The PDK used here is IHP SG13G2 with a modified .lib file: the timing, capacitance and power values were changed, while the .lef, .gds and wire RC files are unchanged. All results below are for the modified .lib, and differ from what the original PDK gives.

===== config.mk =====
export PLATFORM = ihp-sg13g2
export DESIGN_NAME = r_burst_response_buffer
export DESIGN_NICKNAME = d
export VERILOG_FILES = /design/src/rtl/r_burst_response_buffer.sv
export SDC_FILE = /design/constraint.sdc
export NUM_CORES = 1
export LEC_CHECK = 0
export BUFFER_PORTS_ARGS = -buffer_cell sg13g2_buf_2
export CORE_ASPECT_RATIO = 1.2
export CORE_MARGIN = 24
export CORE_UTILIZATION = 35
export DETAILED_ROUTE_END_ITERATION = 8
export GPL_ROUTABILITY_DRIVEN = 1
export LIB_FILES = /design/modified/sg13g2_stdcell_typ_1p20V_25C.lib
export PLACE_DENSITY_LB_ADDON = 0.2
export SLEW_MARGIN = 30
export SYNTH_ARGS = -nofsm -noshare
export SYNTH_HDL_FRONTEND = slang
export SYNTH_SLANG_ARGS = --single-unit

===== constraint.sdc =====
create_clock -name clk -period 1.1 [get_ports clk]
set_input_delay 0.11 -clock clk [delete_from_list [all_inputs] [get_ports clk]]
set_output_delay 0.11 -clock clk [all_outputs]
set_load 0.03 [all_outputs]

===== src/rtl/r_burst_response_buffer.sv =====
// Burst-aware R-beat FIFO between the AXI slave R channel and r_ordering_unit.
// Arbitrary depth, occupancy/burst status, optional store-and-forward and full pass-through.
module r_burst_response_buffer #(
  parameter int unsigned ID_WIDTH   = 32,
  parameter int unsigned DATA_WIDTH = 64,
  parameter int unsigned RESP_WIDTH = 2,
  parameter int unsigned DEPTH      = 8,
  parameter int unsigned AF_THRESH  = DEPTH - 2,
  parameter int unsigned STORE_FWD  = 0,
  parameter int unsigned FULL_PASS  = 0
) (
  input  logic                         clk,
  input  logic                         rst,
  // R beats from the AXI slave
  input  logic                         r_in_valid,
  output logic                         r_in_ready,
  input  logic [ID_WIDTH-1:0]          r_in_id,
  input  logic [DATA_WIDTH-1:0]        r_in_data,
  input  logic [RESP_WIDTH-1:0]        r_in_resp,
  input  logic                         r_in_last,
  // R beats toward r_ordering_unit
  output logic                         r_out_valid,
  input  logic                         r_out_ready,
  output logic [ID_WIDTH-1:0]          r_out_id,
  output logic [DATA_WIDTH-1:0]        r_out_data,
  output logic [RESP_WIDTH-1:0]        r_out_resp,
  output logic                         r_out_last,
  // status
  output logic [$clog2(DEPTH+1)-1:0]   count,
  output logic [$clog2(DEPTH+1)-1:0]   bursts,
  output logic                         almost_full,
  output logic                         err_sticky,
  input  logic                         clr_err
);

  localparam int unsigned PTR_W = $clog2(DEPTH);
  localparam int unsigned CNT_W = $clog2(DEPTH + 1);
  localparam int unsigned ENT_W = ID_WIDTH + DATA_WIDTH + RESP_WIDTH + 1;

  logic [ENT_W-1:0]      mem [DEPTH];

  logic [PTR_W-1:0]      wr_ptr, wr_ptr_nxt;
  logic [PTR_W-1:0]      rd_ptr, rd_ptr_nxt;
  logic [CNT_W-1:0]      count_q, count_nxt;
  logic [CNT_W-1:0]      bursts_q, bursts_nxt;
  logic                  err_q, err_nxt;

  logic                  full, empty;
  logic                  push, pop;
  logic                  push_last, pop_last;

  logic [ENT_W-1:0]      head;
  logic [ID_WIDTH-1:0]   head_id;
  logic [DATA_WIDTH-1:0] head_data;
  logic [RESP_WIDTH-1:0] head_resp;
  logic                  head_last;

  assign full  = (count_q == CNT_W'(DEPTH));
  assign empty = (count_q == '0);

  // Pass-through variant: r_out_ready reaches r_in_ready combinationally when full.
  generate
    if (FULL_PASS != 0) begin : g_ready_pass
      assign r_in_ready = ~full | (r_out_valid & r_out_ready);
    end else begin : g_ready_plain
      assign r_in_ready = ~full;
    end
  endgenerate

  // Store-and-forward holds beats until a whole burst is stored; full escape avoids deadlock.
  generate
    if (STORE_FWD != 0) begin : g_valid_sf
      assign r_out_valid = ~empty & ((bursts_q != '0) | full);
    end else begin : g_valid_ct
      assign r_out_valid = ~empty;
    end
  endgenerate

  assign push      = r_in_valid & r_in_ready;
  assign pop       = r_out_valid & r_out_ready;

  assign head      = mem[rd_ptr];
  assign {head_id, head_data, head_resp, head_last} = head;

  assign push_last = push & r_in_last;
  assign pop_last  = pop & head_last;

  // Payload is forced to zero while not valid so unwritten storage never leaks out.
  assign r_out_id    = r_out_valid ? head_id   : '0;
  assign r_out_data  = r_out_valid ? head_data : '0;
  assign r_out_resp  = r_out_valid ? head_resp : '0;
  assign r_out_last  = r_out_valid & head_last;

  assign count       = count_q;
  assign bursts      = bursts_q;
  assign almost_full = (count_q >= CNT_W'(AF_THRESH));
  assign err_sticky  = err_q;

  // Next-state for pointers, occupancy, burst count and sticky error.
  always_comb begin
    wr_ptr_nxt = wr_ptr;
    rd_ptr_nxt = rd_ptr;
    count_nxt  = count_q;
    bursts_nxt = bursts_q;
    err_nxt    = err_q;

    if (push) begin
      wr_ptr_nxt = (wr_ptr == PTR_W'(DEPTH - 1)) ? '0 : wr_ptr + PTR_W'(1);
    end
    if (pop) begin
      rd_ptr_nxt = (rd_ptr == PTR_W'(DEPTH - 1)) ? '0 : rd_ptr + PTR_W'(1);
    end

    case ({push, pop})
      2'b10:   count_nxt = count_q + CNT_W'(1);
      2'b01:   count_nxt = count_q - CNT_W'(1);
      default: count_nxt = count_q;
    endcase

    case ({push_last, pop_last})
      2'b10:   bursts_nxt = bursts_q + CNT_W'(1);
      2'b01:   bursts_nxt = bursts_q - CNT_W'(1);
      default: bursts_nxt = bursts_q;
    endcase

    // A new error beat takes priority over a clear in the same cycle.
    if (clr_err) begin
      err_nxt = 1'b0;
    end
    if (push && r_in_resp[1]) begin
      err_nxt = 1'b1;
    end
  end

  always_ff @(posedge clk or negedge rst) begin
    if (!rst) begin
      wr_ptr   <= '0;
      rd_ptr   <= '0;
      count_q  <= '0;
      bursts_q <= '0;
      err_q    <= 1'b0;
    end else begin
      wr_ptr   <= wr_ptr_nxt;
      rd_ptr   <= rd_ptr_nxt;
      count_q  <= count_nxt;
      bursts_q <= bursts_nxt;
      err_q    <= err_nxt;
    end
  end

  // Storage is intentionally not reset; reads are masked by r_out_valid.
  always_ff @(posedge clk) begin
    if (push) begin
      mem[wr_ptr] <= {r_in_id, r_in_data, r_in_resp, r_in_last};
    end
  end

endmodule


===== ihp-sg13g2_excerpts/config.mk =====
# From ihp-sg13g2/config.mk (excerpt)
# The design's config.mk overrides what is set with ?=.
export DONT_USE_CELLS += \
sg13g2_lgcp_1 \
sg13g2_sighold \
sg13g2_slgcp_1 \
sg13g2_dfrbp_2
export IO_PLACER_V ?= Metal2
export IO_PLACER_H ?= Metal3
export CORE_MARGIN ?= 17.5
export PLACE_DENSITY ?= 0.65
export MIN_ROUTING_LAYER    ?= Metal2
export MAX_ROUTING_LAYER    ?= Metal5

===== ihp-sg13g2_excerpts/tech.lef =====
# From ihp-sg13g2/lef/sg13g2_tech.lef (excerpt)
LAYER Metal2
  TYPE ROUTING ;
  DIRECTION VERTICAL ;
  PITCH 0.48 ;
  WIDTH 0.20 ;
END Metal2
LAYER Metal3
  TYPE ROUTING ;
  DIRECTION HORIZONTAL ;
  PITCH 0.42 ;
  WIDTH 0.20 ;
END Metal3
LAYER Metal4
  TYPE ROUTING ;
  DIRECTION VERTICAL ;
  PITCH 0.48 ;
  WIDTH 0.20 ;
END Metal4
LAYER Metal5
  TYPE ROUTING ;
  DIRECTION HORIZONTAL ;
  PITCH 0.42 ;
  WIDTH 0.20 ;
END Metal5
# From ihp-sg13g2/lef/sg13g2_stdcell.lef (excerpt)
SITE CoreSite
  CLASS CORE ;
  SIZE 0.48 BY 3.78 ;
END CoreSite

===== ihp-sg13g2_excerpts/setRC.tcl =====
# From ihp-sg13g2/setRC.tcl (excerpt)
# Resistance in kohm and capacitance in pF, per um of wire. Final timing uses extracted values instead.
set_layer_rc -layer Metal2 -resistance 2.53519E-03 -capacitance 1.69121E-04
set_layer_rc -layer Metal3 -resistance 1.54329E-03 -capacitance 1.82832E-04
set_layer_rc -layer Metal4 -resistance 6.31424E-04 -capacitance 1.66454E-04
set_layer_rc -layer Metal5 -resistance 6.84051E-04 -capacitance 8.57431E-05
set_wire_rc -signal -resistance 2.07259E-03 -capacitance 1.73072E-04
set_wire_rc -clock -resistance 2.48603E-03 -capacitance 1.44812E-04

===== ihp-sg13g2_excerpts/modified/cells.lib =====
/* modified .lib (not the original values) */
/* An excerpt, not the whole library; the values are the modified ones that the flow read. Cells:
   for some kinds of gate, the type with the most total area after synthesis of run 1. Some cells of
   the worst setup path after synthesis of run 1 are included. Some of that path's arcs have their
   delay table, with only the index points near the path's slews and loads. Where several tables fit
   an arc's edges, the slowest sets its delay; tables that set no delay on this path are left out.
   The other tables are samples, cut to their first index points. Everything else is left out. */
/* /design/modified/sg13g2_stdcell_typ_1p20V_25C.lib (modified) */
library (sg13g2_stdcell_typ_1p20V_25C) {
  delay_model : table_lookup;
  capacitive_load_unit (1,pf);
  leakage_power_unit : "1pW";
  time_unit : "1ns";
  voltage_unit : "1V";
  input_threshold_pct_fall : 50;
  input_threshold_pct_rise : 50;
  nom_voltage : 1.2;
  output_threshold_pct_fall : 50;
  output_threshold_pct_rise : 50;
  slew_lower_threshold_pct_fall : 20;
  slew_lower_threshold_pct_rise : 20;
  slew_upper_threshold_pct_fall : 80;
  slew_upper_threshold_pct_rise : 80;
  power_lut_template (POWER_7x7ds1) {
    variable_1 : input_transition_time;
    variable_2 : total_output_net_capacitance;
  }
  lu_table_template (TIMING_DELAY_7x7ds1) {
    variable_1 : input_net_transition;
    variable_2 : total_output_net_capacitance;
  }
  power_lut_template (passive_POWER_7x1ds1) {
    variable_1 : input_transition_time;
  }
  cell (sg13g2_a21oi_1) {
    area : 9.072;
    cell_leakage_power : 61.8176;
    pin (Y) {
      direction : "output";
      function : "!((A1*A2)+B1)";
    }
    pin (A1) {
      direction : "input";
      capacitance : 0.0022303;
    }
    pin (A2) {
      direction : "input";
      capacitance : 0.00225662;
    }
    pin (B1) {
      direction : "input";
      capacitance : 0.00212993;
    }
  }
  cell (sg13g2_a21oi_2) {
    area : 14.5152;
    pin (Y) {
      direction : "output";
      function : "!((A1*A2)+B1)";
      timing () {
        related_pin : "A2";
        timing_sense : negative_unate;
        timing_type : combinational;
        cell_rise (TIMING_DELAY_7x7ds1) {
          index_1 ("0.0186, 0.0966");
          index_2 ("0.001, 0.0468");
          values ( \
            "0.0305972, 0.111434", \
            "0.0471292, 0.131314" \
          );
        }
      }
    }
    pin (A1) {
      direction : "input";
      capacitance : 0.00430165;
    }
    pin (A2) {
      direction : "input";
      capacitance : 0.00449941;
    }
    pin (B1) {
      direction : "input";
      capacitance : 0.00417368;
    }
  }
  cell (sg13g2_and2_1) {
    area : 9.072;
    cell_leakage_power : 71.5572;
    pin (X) {
      direction : "output";
      function : "(A*B)";
      timing () {
        related_pin : "A";
        timing_sense : positive_unate;
        timing_type : combinational;
        cell_rise (TIMING_DELAY_7x7ds1) {
          index_1 ("0.0186, 0.0966, 0.174");
          index_2 ("0.001, 0.0234");
          values ( \
            "0.053038, 0.108066", \
            "0.0787898, 0.134596", \
            "0.0956888, 0.152156" \
          );
        }
      }
    }
    pin (A) {
      direction : "input";
      capacitance : 0.00264426;
    }
    pin (B) {
      direction : "input";
      capacitance : 0.00263756;
    }
  }
  cell (sg13g2_buf_8) {
    area : 23.5872;
    cell_leakage_power : 450.249;
    pin (X) {
      direction : "output";
      function : "A";
      timing () {
        related_pin : "A";
        timing_sense : positive_unate;
        timing_type : combinational;
        cell_rise (TIMING_DELAY_7x7ds1) {
          index_1 ("0.0186, 0.0966");
          index_2 ("0.001, 0.1872");
          values ( \
            "0.0446963, 0.102969", \
            "0.0749428, 0.134156" \
          );
        }
      }
      internal_power () {
        related_pin : "A";
        rise_power (POWER_7x7ds1) {
          index_1 ("0.0186, 0.0966, 0.174");
          index_2 ("0.001, 0.1872");
          values ( \
            "0.0287867, 0.032079", \
            "0.0282196, 0.0304978", \
            "0.028574, 0.030021" \
          );
        }
      }
    }
    pin (A) {
      direction : "input";
      capacitance : 0.00728091;
    }
  }
  cell (sg13g2_dfrbpq_1) {
    area : 48.9888;
    cell_leakage_power : 367.572;
    pin (Q) {
      direction : "output";
      function : "IQ";
      timing () {
        related_pin : "CLK";
        timing_sense : non_unate;
        timing_type : rising_edge;
        cell_rise (TIMING_DELAY_7x7ds1) {
          index_1 ("0.0186, 0.0966");
          index_2 ("0.0234, 0.039, 0.0648");
          values ( \
            "0.144011, 0.172167, 0.218882", \
            "0.168806, 0.197037, 0.24352" \
          );
        }
      }
    }
    pin (CLK) {
      direction : "input";
      capacitance : 0.00265889;
      internal_power () {
        rise_power (passive_POWER_7x1ds1) {
          index_1 ("0.0186, 0.0966, 0.174");
          values ( \
            "0.0143608, 0.0138587, 0.013893" \
          );
        }
      }
    }
    pin (D) {
      direction : "input";
      capacitance : 0.00136284;
    }
    pin (RESET_B) {
      direction : "input";
      capacitance : 0.00488319;
    }
    ff (IQ,IQN) {
      clear : "RESET_B'";
      clocked_on : "CLK";
      next_state : "D";
    }
  }
  cell (sg13g2_inv_1) {
    area : 5.4432;
    cell_leakage_power : 30.8716;
    pin (Y) {
      direction : "output";
      function : "!(A)";
      timing () {
        related_pin : "A";
        timing_sense : negative_unate;
        timing_type : combinational;
        cell_rise (TIMING_DELAY_7x7ds1) {
          index_1 ("0.0186, 0.0966");
          index_2 ("0.001, 0.0234, 0.039");
          values ( \
            "0.0168631, 0.0696155, 0.105072", \
            "0.0326634, 0.104451, 0.14132" \
          );
        }
      }
    }
    pin (A) {
      direction : "input";
      capacitance : 0.00217926;
    }
  }
  cell (sg13g2_mux2_1) {
    area : 18.144;
    cell_leakage_power : 142.877;
    pin (X) {
      direction : "output";
      function : "(!S*A0)+(S*A1)";
      timing () {
        related_pin : "S";
        timing_sense : negative_unate;
        timing_type : combinational;
        when : "(A0 * !A1)";
        cell_rise (TIMING_DELAY_7x7ds1) {
          index_1 ("0.0186, 0.0966");
          index_2 ("0.001, 0.0234");
          values ( \
            "0.0982277, 0.157083", \
            "0.126534, 0.185478" \
          );
        }
      }
      internal_power () {
        related_pin : "S";
        rise_power (POWER_7x7ds1) {
          index_1 ("0.0186, 0.0966, 0.174");
          index_2 ("0.001, 0.0234, 0.039");
          values ( \
            "0.00744295, 0.00775504, 0.00777759", \
            "0.00736805, 0.00766432, 0.00771221", \
            "0.00734247, 0.00758068, 0.00763119" \
          );
        }
      }
    }
    pin (A0) {
      direction : "input";
      capacitance : 0.00275274;
    }
    pin (A1) {
      direction : "input";
      capacitance : 0.00285576;
    }
    pin (S) {
      direction : "input";
      capacitance : 0.00499981;
    }
  }
  cell (sg13g2_nand2b_1) {
    area : 9.072;
    cell_leakage_power : 95.1773;
    pin (Y) {
      direction : "output";
      function : "!(!A_N*B)";
    }
    pin (A_N) {
      direction : "input";
      capacitance : 0.00150226;
    }
    pin (B) {
      direction : "input";
      capacitance : 0.002027;
    }
  }
  cell (sg13g2_nand3_1) {
    area : 9.072;
    pin (Y) {
      direction : "output";
      function : "!(A*B*C)";
      timing () {
        related_pin : "C";
        timing_sense : negative_unate;
        timing_type : combinational;
        cell_fall (TIMING_DELAY_7x7ds1) {
          index_1 ("0.0186, 0.0966");
          index_2 ("0.001, 0.0234");
          values ( \
            "0.0588656, 0.198288", \
            "0.0853797, 0.230476" \
          );
        }
      }
    }
    pin (A) {
      direction : "input";
      capacitance : 0.00192945;
    }
    pin (B) {
      direction : "input";
      capacitance : 0.00201636;
    }
    pin (C) {
      direction : "input";
      capacitance : 0.00199604;
    }
  }
  cell (sg13g2_nor3_1) {
    area : 9.072;
    cell_leakage_power : 41.837;
    pin (Y) {
      direction : "output";
      function : "!(A+B+C)";
    }
    pin (A) {
      direction : "input";
      capacitance : 0.00234856;
    }
    pin (B) {
      direction : "input";
      capacitance : 0.00235736;
    }
    pin (C) {
      direction : "input";
      capacitance : 0.00226103;
    }
  }
  cell (sg13g2_nor3_2) {
    area : 16.3296;
    pin (Y) {
      direction : "output";
      function : "!(A+B+C)";
      timing () {
        related_pin : "A";
        timing_sense : negative_unate;
        timing_type : combinational;
        cell_fall (TIMING_DELAY_7x7ds1) {
          index_1 ("0.0186, 0.0966, 0.174");
          index_2 ("0.001, 0.0468, 0.078");
          values ( \
            "0.0141872, 0.0437804, 0.0627134", \
            "0.0305713, 0.0692669, 0.0893597", \
            "0.040152, 0.0890563, 0.112242" \
          );
        }
      }
    }
    pin (A) {
      direction : "input";
      capacitance : 0.00449256;
    }
    pin (B) {
      direction : "input";
      capacitance : 0.0044864;
    }
    pin (C) {
      direction : "input";
      capacitance : 0.00434604;
    }
  }
  cell (sg13g2_o21ai_1) {
    area : 9.072;
    cell_leakage_power : 84.8488;
    pin (Y) {
      direction : "output";
      function : "!((A1+A2)*B1)";
      timing () {
        related_pin : "A1";
        timing_sense : negative_unate;
        timing_type : combinational;
        cell_rise (TIMING_DELAY_7x7ds1) {
          index_1 ("0.0186, 0.0966, 0.174");
          index_2 ("0.001, 0.0234, 0.039");
          values ( \
            "0.0407733, 0.136412, 0.2019", \
            "0.0581625, 0.15618, 0.22184", \
            "0.0694692, 0.173097, 0.238997" \
          );
        }
      }
    }
    pin (A1) {
      direction : "input";
      capacitance : 0.00337155;
    }
    pin (A2) {
      direction : "input";
      capacitance : 0.0033406;
    }
    pin (B1) {
      direction : "input";
      capacitance : 0.00320963;
    }
  }
  cell (sg13g2_or2_1) {
    area : 9.072;
    cell_leakage_power : 98.8097;
    pin (X) {
      direction : "output";
      function : "(A+B)";
      timing () {
        related_pin : "B";
        timing_sense : positive_unate;
        timing_type : combinational;
        cell_fall (TIMING_DELAY_7x7ds1) {
          index_1 ("0.0186, 0.0966");
          index_2 ("0.001, 0.0234");
          values ( \
            "0.0860163, 0.150795", \
            "0.117977, 0.183621" \
          );
        }
      }
    }
    pin (A) {
      direction : "input";
      capacitance : 0.00249344;
    }
    pin (B) {
      direction : "input";
      capacitance : 0.00232009;
    }
  }
  cell (sg13g2_tiehi) {
    area : 7.2576;
    cell_leakage_power : 36.5816;
    pin (L_HI) {
      direction : "output";
      function : "1";
    }
  }
  cell (sg13g2_xnor2_1) {
    area : 14.5152;
    cell_leakage_power : 95.4358;
    pin (Y) {
      direction : "output";
      function : "!(A^B)";
      timing () {
        related_pin : "A";
        timing_sense : non_unate;
        timing_type : combinational;
        cell_rise (TIMING_DELAY_7x7ds1) {
          index_1 ("0.0186, 0.0966");
          index_2 ("0.001, 0.0234");
          values ( \
            "0.0380773, 0.13049", \
            "0.0573565, 0.153008" \
          );
        }
      }
    }
    pin (A) {
      direction : "input";
      capacitance : 0.00517205;
    }
    pin (B) {
      direction : "input";
      capacitance : 0.00468125;
    }
  }
}

# results with the modified .lib
---- Word level (Yosys, flattened, before mapping) ----
Memory sizes are Yosys's and may differ from the RTL's.
Index checks and enable logic that the tools add are counted.
storage, ports and cells
  bits in registers ....................... 15
  bits in writable memories ............... 792
  input port bits ......................... 104
  output and inout port bits .............. 111
  word-level logic and storage cells ...... 43
  memories kept ........................... 1
cells by class
  $add $sub $neg .......................... 6
  magnitude comparators ................... 1
  equality and inequality tests ........... 7
  mux-type cells .......................... 11
  bitwise gates (word level) .............. 7
  reductions and logical operators ........ 5
memory list
  memory  words  width  rd ports  clocked after Yosys merged registers in  write ports  line  text
  mem     8      99     1         0                                        1            40    logic [ENT_W-1:0] mem [DEPTH];
operators by type and width
  cell                 number
  $mux 64              1
  $mux 32              1
  $pmux 4 s2           2
  $add 4x1->4 const B  2
  $sub 4x1->4 const B  2
  $add 3x1->3 const B  2
  $eq 3x3->1 const B   2
  $mux 3               2
  $reduce_bool 2->1    3
  $and 1x1->1          5
  $eq 2x1->1 const B   2
  $eq 2x2->1 const B   2
  $eq 4x4->1 const B   1
  $ge 4x3->1 const B   1
  $logic_not 4->1      1
  $mux 1               4
  $mux 2               1
  $not 1->1            2
  $logic_and 1x1->1    1

---- Longest topological paths before layout ----
Gate-level depths: netlist of run 1.
  word-level depth ........................ 6
  gate-level depth with buffers ........... 11
  mapped depth without buffers ............ 6

---- Worst setup path after synthesis of run 1 ----
Ideal clock, no wire load.
  path type ............................... reg-to-reg
  start point ............................. reg count_q[0] (netlist: count[0])
  end point ............................... mem mem[7][18] in the netlist's numbering
  setup time .............................. 76 ps
  arrival time ............................ 920 ps
  required time ........................... 1024 ps
  slack ................................... 104 ps
  stages on the path, launching flop included .. 12
  path buffers ............................ 6
  clock period less this slack ............ 996 ps
  path through ............................ dfrbpq_1 > buf_16 > nor3_2 > a21oi_2 > buf_8 > nand3_1 > buf_4 > or2_1 > buf_8 > buf_16 > buf_16 > mux2_1
on the way
  cells in the longest elaborated chain, start to end .. 5
RTL lines
  element                       line  text
  start, declared               44    logic [CNT_W-1:0] count_q, count_nxt;
  start signal, assigned        145   count_q <= count_nxt;
  $eq 4x4->1                    58    assign full = (count_q == CNT_W'(DEPTH));
  $not 1->1                     66    assign r_in_ready = ~full;
  $and 1x1->1                   79    assign push = r_in_valid & r_in_ready;
  $mux 1                        153   if (push) begin
  $mux 1 (implied by the code)  154   mem[wr_ptr] <= {r_in_id, r_in_data, r_in_resp, r_in_last};
  end, declared                 40
No other way between the ends.

---- Final worst setup path of run 1 ----
  start point ............................. reg rd_ptr[0]
  end point ............................... out r_out_last
on the way
  cells in the longest elaborated chain, start to end .. 2
RTL lines
  element                 line  text
  start, declared         43    logic [PTR_W-1:0] rd_ptr, rd_ptr_nxt;
  start signal, assigned  144   rd_ptr <= rd_ptr_nxt;
  $mem_v2 8x99            -
  $and 1x1->1             92    assign r_out_last = r_out_valid & head_last;
  end, declared           27    output logic r_out_last,
No other way between the ends.

---- Cells and area after synthesis of run 1, for the excerpt's cell types ----
cells by type
  library cell      number  area of all instances (µm²)
  dfrbpq_1          807     39534.0
  mux2_1            795     14424.5
  buf_8             47      1108.6
  a21oi_1           100     907.2
  nand2b_1          99      898.1
  xnor2_1           12      174.2
  inv_1             7       38.1
  nor3_1            4       36.3
  nand3_1           3       27.2
  and2_1            2       18.1
  o21ai_1           2       18.1
  or2_1             2       18.1
  nor3_2            1       16.3
  a21oi_2           1       14.5
  tiehi             1       7.3
  other types (19)  568     11488.7
  total             2451    68729.4

---- Worst setup path after synthesis of run 1, arc by arc ----
Ideal clock, no wire load.
launch
  path type ............................... reg-to-reg
  clock arrival at the launching flip-flop .. 0.0000 ns
arcs
  library cell  pins      edges         slew at the input (ns)  fanout  load (pF)  arc delay (ns)  output arrival (ns)
  dfrbpq_1      CLK -> Q  rise -> rise  0.0000                  2       0.0447     0.1766          0.1766
  buf_16        A -> X    rise -> rise  0.1226                  9       0.0261     0.0855          0.2622
  nor3_2        A -> Y    rise -> fall  0.0204                  3       0.0086     0.0195          0.2816
  a21oi_2       A2 -> Y   fall -> rise  0.0157                  1       0.0074     0.0413          0.3229
  buf_8         A -> X    rise -> rise  0.0337                  10      0.0263     0.0585          0.3814
  nand3_1       C -> Y    rise -> fall  0.0218                  1       0.0030     0.0725          0.4539
  buf_4         A -> X    fall -> fall  0.0532                  3       0.0084     0.0673          0.5212
  or2_1         B -> X    fall -> fall  0.0184                  1       0.0072     0.1037          0.6250
  buf_8         A -> X    fall -> fall  0.0399                  3       0.0357     0.0684          0.6933
  buf_16        A -> X    fall -> fall  0.0236                  7       0.0998     0.0665          0.7598
  buf_16        A -> X    fall -> fall  0.0276                  10      0.0495     0.0608          0.8206
  mux2_1        S -> X    fall -> rise  0.0204                  1       0.0014     0.0998          0.9205
at the end point
  arrival time ............................ 0.9205 ns
  required time ........................... 1.0244 ns
  slack ................................... 0.1039 ns

# results with the modified .lib
==> results of run 1 <==
layer usage:
metal   wire length (um)  GRT usage
Metal2             69740     0.1609
Metal4               367          0
Metal3             60340     0.1194
Metal5                 0          0
registers in the layout, indices dropped and copies added (netlist names):
register,flops
bursts,4
count,4
err_sticky,1
mem,792
rd_ptr,3
wr_ptr,3
cell families after synthesis:
kind of cell	share of synthesized area
simple gates	0.02830
buf+inv	0.05924
compound gates	0.01433
flops	0.5752
xor+xnor	0.003168
mux	0.3196
other cells	0.0001056
worst min-delay path by stage:
stage	end	startpoint	slack, ns	depth (start not counted)
2_1_floorplan	bursts[0]	rst	0.17	0
3_3_place_gp	bursts[3]	bursts[3]	0.17	1
3_5_place_dp	bursts[3]	bursts[3]	0.17	1
4_1_cts	bursts[2]	r_out_ready	0.01	5
5_1_grt	bursts[2]	r_out_ready	0.04	5
6_report	bursts[2]	r_out_ready	0.12	5
cells in the final DEF, fill, tap and decap left out, drive strengths merged, types with 3 or more instances in the layout:
cell	n
a21oi	101
buf	778
mux4	198
nand4	6
tiehi	792
mux2	795
nand2	106
nand3	3
inv	8
dfrbpq	807
nor3	5
xnor2	12
dlygate4sd3	101
a22oi	3
xor2	3
nand2b	100
area by class of cell:
class / instances / area [um^2] / area share
sequential: 807 / 39540 / 0.4458
multi-input combinational: 1346 / 25860 / 0.2915
timing repair buffer: 749 / 11640 / 0.1313
clock buffer: 130 / 5866 / 0.06613
tie: 792 / 5748 / 0.06480
inverter: 8 / 45.36 / 0.0005114
worst max-delay path, stage by stage, from the launching register on:
cell and delay [ns]:
dfrbpq_2 0.15, buf_8 0.09, buf_8 0.06, mux4_1 0.18
mux2_2 0.17, and2_1 0.08, buf_8 0.06
timing repair:
item / 4_1_cts / 5_1_grt
endpoints found under the setup margin: 137 / 467
resized for setup: 536 / 221
pin swaps: 46 / 46
setup buffers: 10 / 22
endpoints found under the hold margin: 784 / 0
hold buffers: 101 / 0
synthesized netlist by cell type (all sizes together) (5+ instances only):
library cell  number
nand4              6
a21oi            101
nor3               5
nand2            106
nand2b           100
mux4             198
dfrbpq           807
buf              289
xnor2             12
mux2             795
inv                8
report_power, final:
| part | internal (mW) | switching, mW | total [mW] |
|---|---|---|---|
| Sequential | 78.0 | 5.06 | 83.1 |
| Combinational | 27.7 | 19.3 | 47.0 |
| Clock | 13.3 | 8.41 | 21.7 |
| Total | 119 | 32.8 | 152 |
through the flow:
step | power, mW | setup TNS [ns]
2_1_floorplan | 109.4 | 0
3_3_place_gp | 120.2 | -4.856
3_5_place_dp | 120.5 | -5.056
4_1_cts | 150.7 | -12.19
5_1_grt | 158.2 | -15.77
6_report | 151.8 | -0.3964
==> impl_metrics.env, run 1 <==
export IMPL_grt_ovfl_total=0
export IMPL_status="finished, violations left"
export IMPL_yosysSeqAreaShare=0.5752
export IMPL_cts_htree_levels=4
export IMPL_irDropWorstVdd_mv=42.01
export IMPL_synth_area_um2=68730
export IMPL_post_dp_hpwl_um=97180
export IMPL_fp_dieArea_um2=241400
export IMPL_report_final_slew_viol_count=0
export IMPL_grt_start_max_net_pins=17
export IMPL_path_class="flop to primary output"
export IMPL_rrSetupSlack_ns=0.04
export IMPL_min_period_ns=1.168
export IMPL_r2r_start="rd_ptr[0]"
export IMPL_first_pass_iters=4
export IMPL_fin_cells=3832
export IMPL_skew_ns=0.005339
export IMPL_cts_tree="done"
export IMPL_cts_root_buffer="buf_16"
export IMPL_yosysTopAreaCellShare=0.5752
export IMPL_critPathLaunchType="flop"
export IMPL_vias=21130
export IMPL_drt_iter0_drc=654
export IMPL_utilization=0.4572
export IMPL_grt_total_usage=0.06927
export IMPL_setup_viol=27
export IMPL_initial_core_util=0.3542
export IMPL_die_w_um=452.5
export IMPL_drive_above_1_share=0.2111
export IMPL_synth_seq_cells=807
export IMPL_via_per_inst=5.514
export IMPL_port_buffers=214
export IMPL_rows=127
export IMPL_fin_crit_sh=1.062
export IMPL_hold_ws_ns=0.1216
export IMPL_crit_end="r_out_last"
export IMPL_cp_required_ns=0.99
export IMPL_rr_worst_depth=8
export IMPL_pre_cts_slack_ns=-0.1106
export IMPL_cts_buffers_inserted=118
export IMPL_diodes=0
export IMPL_startpoint="rd_ptr[0]"
export IMPL_numClockSinks=807
export IMPL_grt_pass1_wl_um=192200
export IMPL_fmax_mhz=855.9
export IMPL_gp_congestion=0.4855
export IMPL_final_cell_area_um2=88700
export IMPL_n_tap_cell=0
export IMPL_cts_buffer_depth=3
export IMPL_worst_slack_ns=-0.06841
export IMPL_worst_r2r_endpoint="bursts[3]"
export IMPL_dp_cells=3572
export IMPL_antenna_found_initial=0
export IMPL_hold_viol=0
export IMPL_crit_arrival_ns=1.06
export IMPL_rsz0062_at_grt="true"
export IMPL_yosys_area_top_type="dfrbpq_1"
export IMPL_synth_cell_types=34
export IMPL_drc=0
export IMPL_die_h_um=533.4
export IMPL_insertion_delay_ns=0.27
export IMPL_final_nets=3926
export IMPL_io_pins=215
export IMPL_drt_wl_total_um=130400
export IMPL_synth_main_ff_cell="dfrbpq_1"
export IMPL_power_leakage_nw=4669
export IMPL_violations="max-fanout violations, negative setup slack"
export IMPL_synth_cells=2451
export IMPL_synth_area_per_cell_um2=28.04
export IMPL_worstPathMaxFanout=8
export IMPL_ys_warn_count=1
export IMPL_grt_pass1_vias=24130
export IMPL_synth_area_leaders="dfrbpq_1 58%, mux2_1 21%, mux4_1 11%"
export IMPL_cap_violations=0
export IMPL_area_delta_synth_final_pct=29.05
export IMPL_pwr_density_cell_nw_per_um2=1711
export IMPL_hold_path_class="primary input to flop"
export IMPL_ant_nets=0
export IMPL_post_dp_cell_area_um2=75680
export IMPL_fillers=10710
export IMPL_coreArea_um2=194000
export IMPL_clk_pin_slew_ns=0.02
export IMPL_drv_fanout=1
export IMPL_relSlewSlack=0.9005
export IMPL_routedWlPerCell_um=34.04
export IMPL_end_kind="primary output"
export IMPL_worstMarginPinSlew_ns=0.2494
No activity file was read; power rests on OpenSTA's default activity.
==> inputs of run 2 (changes only) <==
==> constraint.sdc (replaced) <==
create_clock -name clk -period 1.1 [get_ports clk]
set_input_delay 0.22 -clock clk [delete_from_list [all_inputs] [get_ports clk]]
set_output_delay 0.22 -clock clk [all_outputs]
set_load 0.03 [all_outputs]
# results with the modified .lib
==> run 2 against run 1 <==
The run still ends with max-fanout violations, negative setup slack unresolved. Critical path depth unchanged. Clock skew increased by 0.0050 ns. Sequential power about the same. Combinational power increased by 1%. Critical path type unchanged.
==> impl_metrics.env, run 2 (synthesis gave the netlist of run 1 again) <==
export IMPL_status="finished, violations left"
export IMPL_violations="max-fanout violations, negative setup slack"
export IMPL_io_pins=215
export IMPL_cts_tree="done"
export IMPL_fin_crit_sh=1.138
export IMPL_routedWlPerCell_um=34.63
export IMPL_clk_pin_slew_ns=0.02
export IMPL_p_sw_mw=32.84
export IMPL_diodes=0
export IMPL_irDropWorstVdd_mv=17.54
export IMPL_die_w_um=452.5
export IMPL_hold_path_class="primary input to flop"
export IMPL_n_tap_cell=0
export IMPL_report_final_slew_viol_count=0
export IMPL_pre_cts_slack_ns=-0.1848
export IMPL_largest_register_ffs=792
export IMPL_relSlewSlack=0.9027
export IMPL_drv_fanout=1
export IMPL_layout_commonest_cell="dfrbpq_1"
export IMPL_power_leakage_nw=4705
export IMPL_routed_wl_metal4_um=630
export IMPL_numClockSinks=807
export IMPL_grt_start_max_net_pins=17
export IMPL_worstPathMaxFanout=6
export IMPL_top_register="mem"
export IMPL_grt_ovfl_total=0
export IMPL_skew_ns=0.01033
export IMPL_clockPowerShare=0.142
export IMPL_metal3_length_um=59330
export IMPL_fp_dieArea_um2=241400
export IMPL_path_class="flop to primary output"
export IMPL_hold_viol=0
export IMPL_cp_required_ns=0.88
export IMPL_cts_root_buffer="buf_16"
export IMPL_via_per_inst=5.583
export IMPL_insertion_delay_ns=0.27
export IMPL_antenna_found_initial=0
export IMPL_drt_wl_total_um=129500
export IMPL_vias=20880
export IMPL_initial_core_util=0.3542
export IMPL_final_seq_area_um2=39540
export IMPL_wl_metal2_um=69540
export IMPL_grt_pass1_vias=23980
export IMPL_die_h_um=533.4
export IMPL_worst_slack_ns=-0.1522
export IMPL_min_period_ns=1.252
export IMPL_worstMarginPinSlew_ns=0.2440
export IMPL_multi_input_area_um2=25920
export IMPL_port_buffers=214
export IMPL_pwr_share_seq=0.546
export IMPL_setup_viol=99
export IMPL_rsz0062_at_grt="true"
export IMPL_grt_pass1_wl_um=190200
export IMPL_gp_congestion=0.4800
export IMPL_internal_power_mw=119.5
export IMPL_post_dp_hpwl_um=97170
export IMPL_first_pass_iters=5
export IMPL_cts_htree_levels=4
export IMPL_total_power_mw=152.4
export IMPL_cts_buffer_depth=3
export IMPL_final_nets=3834
export IMPL_drive_above_1_share=0.2217
export IMPL_fmax_mhz=798.6
export IMPL_pwr_density_cell_nw_per_um2=1739
export IMPL_critPathLaunchType="flop"
export IMPL_cap_violations=0
export IMPL_cts_buffers_inserted=118
export IMPL_pwr_share_comb=0.312
export IMPL_fillers=10720
export IMPL_crit_arrival_ns=1.03
export IMPL_coreArea_um2=194000
export IMPL_mostFrequentLayoutCells="802 x dfrbpq_1, 794 x mux2_1, 792 x tiehi"
export IMPL_drt_iter0_drc=601
export IMPL_swShare=0.2155
export IMPL_area_delta_synth_final_pct=27.48
export IMPL_drc=0
export IMPL_grt_total_usage=0.06881
export IMPL_ant_nets=0
export IMPL_end_kind="primary output"
export IMPL_rows=127
[run 2: changes by cell type in the layout (fill, tap and decap cells not counted), sizes merged]
cell	previous run	this run
buf	778	786
dlygate4sd3	101	1
[run 2: final cells by class]
cell class | count | share of cell area
Sequential cell | 807 | 0.4513
Timing Repair Buffer | 657 | 0.1197
Inverter | 8 | 0.0006627
Clock buffer | 130 | 0.06695
Multi-Input combinational cell | 1346 | 0.2958
Tie cell | 792 | 0.06560
[run 2: final timing paths]
| kind | startpoint | slack, ns | to | depth (start not counted) |
|---|---|---|---|---|
| max in group asynchronous | rst | 0.75 | count[3] | 2 |
| worst min register to register | bursts[3] | 0.18 | bursts[3] | 1 |
| worst min-delay path | r_in_resp[1] | 0.11 | err_sticky | 3 |
| min in group asynchronous | rst | 0.15 | bursts[3] | 1 |
| worst max register to register | rd_ptr[0] | 0.05 | bursts[3] | 8 |
| worst max-delay path | rd_ptr[0] | -0.15 | r_out_last | 6 |
[run 2: timing repair]
item                       4_1_cts  5_1_grt
setup endpoints to repair      136      442
hold buffers                     1        0
hold endpoints to repair         1        0
pin swaps                       66       50
gates resized for setup        608      163
setup buffers                   11       12
[run 2: critical path, stage by stage (launching register included)]
cell and delay (ns):
dfrbpq_2 0.15, buf_16 0.07, buf_8 0.06, mux4_1 0.17, mux2_2 0.16, and2_1 0.08
buf_8 0.06
[run 2: layer usage]
layer   up-vias  GRT usage  share of wire
Metal1    11520          -              -
Metal2     9289     0.1613           0.54
Metal3       70     0.1172           0.46
Metal4        2  0.0002554         0.0049
Metal5        -          0      0.0000077
[run 2: through the flow]
step | instances | hold slack [ns] | setup TNS (ns) | instance area, um^2 | utilization
finish | 3740 | 0.1088 | -9.398 | 87620 | 0.4516
global route | 3740 | 0.004363 | -25.77 | 87620 | 0.4516
CTS | 3729 | 0.005783 | -20.69 | 86190 | 0.4442
detailed placement | 3587 | 0.1817 | -46.78 | 75850 | 0.3909
global placement | 3587 | 0.1716 | -50.48 | 75850 | 0.3909
floorplan | 3242 | 0.2094 | 0 | 74470 | -
[run 2: power groups by stage]
stage	clock [mW]	sequential, mW	combinational [mW]
after floorplan	0	81.4	28.0
after global placement	0	83.5	36.7
after detailed placement	0	83.6	36.9
after CTS	22.0	83.3	46.5
after global routing	23.1	84.4	51.2
final	21.7	83.1	47.6
==> inputs of run 3 (changes only) <==
--- a/config.mk
+++ b/config.mk
@@ -12,7 +12,7 @@
 export DETAILED_ROUTE_END_ITERATION = 8
 export GPL_ROUTABILITY_DRIVEN = 1
 export LIB_FILES = /design/modified/sg13g2_stdcell_typ_1p20V_25C.lib
-export PLACE_DENSITY_LB_ADDON = 0.2
+export PLACE_DENSITY = 0.6
 export SLEW_MARGIN = 30
 export SYNTH_ARGS = -nofsm -noshare
 export SYNTH_HDL_FRONTEND = slang
==> constraint.sdc (replaced) <==
create_clock -name clk -period 1.2 [get_ports clk]
set_input_delay 0.24 -clock clk [delete_from_list [all_inputs] [get_ports clk]]
set_output_delay 0.24 -clock clk [all_outputs]
set_load 0.03 [all_outputs]
# results with the modified .lib
==> run 3 against run 2 <==
The run still ends with max-fanout violations, negative setup slack unresolved. Cell count is 0.80% lower. Clock-buffer cell count unchanged. Global-route usage is 0.083 points lower. Sequential power fell by 8.4%. Critical path depth did not move. Worst setup slack gained 0.076 ns. Clock skew rose by 0.0037 ns. First-iteration DRC count is 4.5% higher. Non-clock buffer count is 30 lower. Total power shrank 9.2%. Hold slack worse by 0.0019 ns. Core utilization down 0.62 points. Largest power group unchanged.
==> impl_metrics.env, run 3 (synthesis gave the netlist of run 1 again) <==
export IMPL_status="finished, violations left"
export IMPL_violations="max-fanout violations, negative setup slack"
export IMPL_drv_fanout=1
export IMPL_worst_slack_ns=-0.07578
export IMPL_port_buffers=214
export IMPL_via_per_inst=5.635
export IMPL_final_nets=3804
export IMPL_cp_required_ns=0.96
export IMPL_cts_tree="done"
export IMPL_utilization=0.4453
export IMPL_vias=20910
export IMPL_fillers=10780
export IMPL_pwr_density_cell_nw_per_um2=1601
export IMPL_cp_slowest_stage_delay_ns=0.18
export IMPL_coreArea_um2=194000
export IMPL_power_leakage_nw=4737
export IMPL_drc=0
export IMPL_slowest_stage="mux4_1"
export IMPL_dp_cells=3565
export IMPL_die_w_um=452.5
export IMPL_min_period_ns=1.276
export IMPL_post_dp_cell_area_um2=75620
export IMPL_cp_cell_sequence="buf_16, buf_16, mux4_1, mux2_2, and2_1, buf_8"
export IMPL_fin_cells=3710
export IMPL_hold_path_class="primary input to flop"
export IMPL_worst_r2r_endpoint="mem[5][46]"
export IMPL_whs_path_depth=4
export IMPL_drive_above_1_share=0.2035
export IMPL_numClockSinks=807
export IMPL_diodes=0
export IMPL_total_power_mw=138.3
export IMPL_irDropWorstVdd_mv=19.26
export IMPL_report_final_slew_viol_count=0
export IMPL_first_pass_iters=4
export IMPL_post_dp_hpwl_um=95750
export IMPL_fin_crit_sh=1.063
export IMPL_io_pins=215
export IMPL_final_seq_area_um2=39540
export IMPL_grt_pass1_wl_um=188700
export IMPL_clk_pin_slew_ns=0.02
export IMPL_area_delta_synth_final_pct=25.72
export IMPL_cts_htree_levels=4
export IMPL_relSlewSlack=0.9046
export IMPL_routedWlPerCell_um=34.46
export IMPL_hold_ws_ns=0.1069
export IMPL_grt_ovfl_total=0
export IMPL_rr_worst_depth=9
export IMPL_insertion_delay_ns=0.27
export IMPL_n_tap_cell=0
export IMPL_fp_dieArea_um2=241400
export IMPL_busiest_layer="Metal2"
export IMPL_critPathLaunchType="flop"
export IMPL_path_buf_inv=3
export IMPL_critPathTopFamily="multiplexers"
export IMPL_cts_root_buffer="buf_16"
export IMPL_multi_input_area_um2=25790
export IMPL_antenna_found_initial=0
export IMPL_cp_depth=6
export IMPL_setup_viol=87
export IMPL_worstMarginPinSlew_ns=0.2392
export IMPL_grt_pass1_vias=23700
export IMPL_worstPathMaxFanout=7
export IMPL_drt_iter0_drc=628
export IMPL_path_class="flop to primary output"
export IMPL_hold_viol=0
export IMPL_crit_end="r_out_last"
export IMPL_initial_core_util=0.3542
export IMPL_drt_wl_total_um=127900
export IMPL_fmax_mhz=783.8
export IMPL_cp_common_cell="buf_16"
export IMPL_rows=127
export IMPL_final_cell_area_um2=86410
export IMPL_die_h_um=533.4
export IMPL_mostFrequentLayoutCells="804 x dfrbpq_1, 794 x mux2_1, 792 x tiehi"
export IMPL_skew_ns=0.01403
export IMPL_grt_start_max_net_pins=17
export IMPL_startpoint="rd_ptr[0]"
export IMPL_cap_violations=0
export IMPL_cts_hold_fix_buffers=0
export IMPL_rrSetupSlack_ns=0.10
export IMPL_largest_register_ffs=792
export IMPL_rsz0062_at_grt="true"
export IMPL_end_kind="primary output"
export IMPL_gr_usage_metal2=0.1605
export IMPL_gp_congestion=0.4936
export IMPL_crit_arrival_ns=1.04
export IMPL_cts_buffer_depth=3
export IMPL_ant_nets=0
export IMPL_pre_cts_slack_ns=-0.1540
export IMPL_globalRoutemetal3Util=0.1151
export IMPL_cts_buffers_inserted=118
export IMPL_r2r_start="count[1]"
export IMPL_use_metal4=0
export IMPL_top_register="mem"
export IMPL_grt_total_usage=0.06798
export IMPL_final_setup_tns_ns=-2.363
export IMPL_layout_commonest_cell="dfrbpq_1"
[run 3: cell types whose count changed in the layout (fill, tap and decap cells not counted), moves of 11 or more]
cell,delta
buf_16,-15
buf_1,+11
buf_4,-19
nand2_2,-22
nand2_1,+22
[run 3: worst register-to-register path, stage delays in order, from the launching register on]
cell	delay, ns
dfrbpq_1	0.14
nor3_2	0.03
a21oi_2	0.07
buf_1	0.08
nand4_1	0.12
buf_1	0.10
buf_2	0.09
buf_1	0.11
buf_2	0.15
mux2_1	0.13
[run 3: power by group]
part           switching, mW  internal, mW  total [mW]
combinational           17.6          24.8        42.4
sequential              4.60          71.5        76.1
clock                   7.60          12.2        19.8
[run 3: timing repair]
item / 4_1_cts / 5_1_grt
setup buffers: 6 / 10
pin swaps: 47 / 48
gates resized for setup: 536 / 124
endpoints found under the setup margin: 103 / 202
endpoints found under the hold margin: 0 / 0
[run 3: layer usage]
metal / vias to the layer above / wire (um)
Metal5: - / 49
Metal4: 4 / 451
Metal3: 86 / 58790
Metal2: 9381 / 68570
Metal1: 11440 / -
[run 3: area by class of cell]
class                   instances  share of cell area
flip-flops and latches        807              0.4576
clock buffers                 130             0.06789
multi-input cells            1346              0.2984
tie cells                     792             0.06652
repair buffers                627              0.1090
inverters                       8           0.0005250
[run 3: worst min path at each step]
| stage | from | slack, ns | to |
|---|---|---|---|
| global route | clr_err | 0.007 | err_sticky |
| floorplan | mem[3][0] | 0.21 | mem[3][0] |
| finish | clr_err | 0.11 | err_sticky |
| CTS | clr_err | 0.005 | err_sticky |
| global placement | bursts[3] | 0.17 | bursts[3] |
| detailed placement | bursts[3] | 0.17 | bursts[3] |
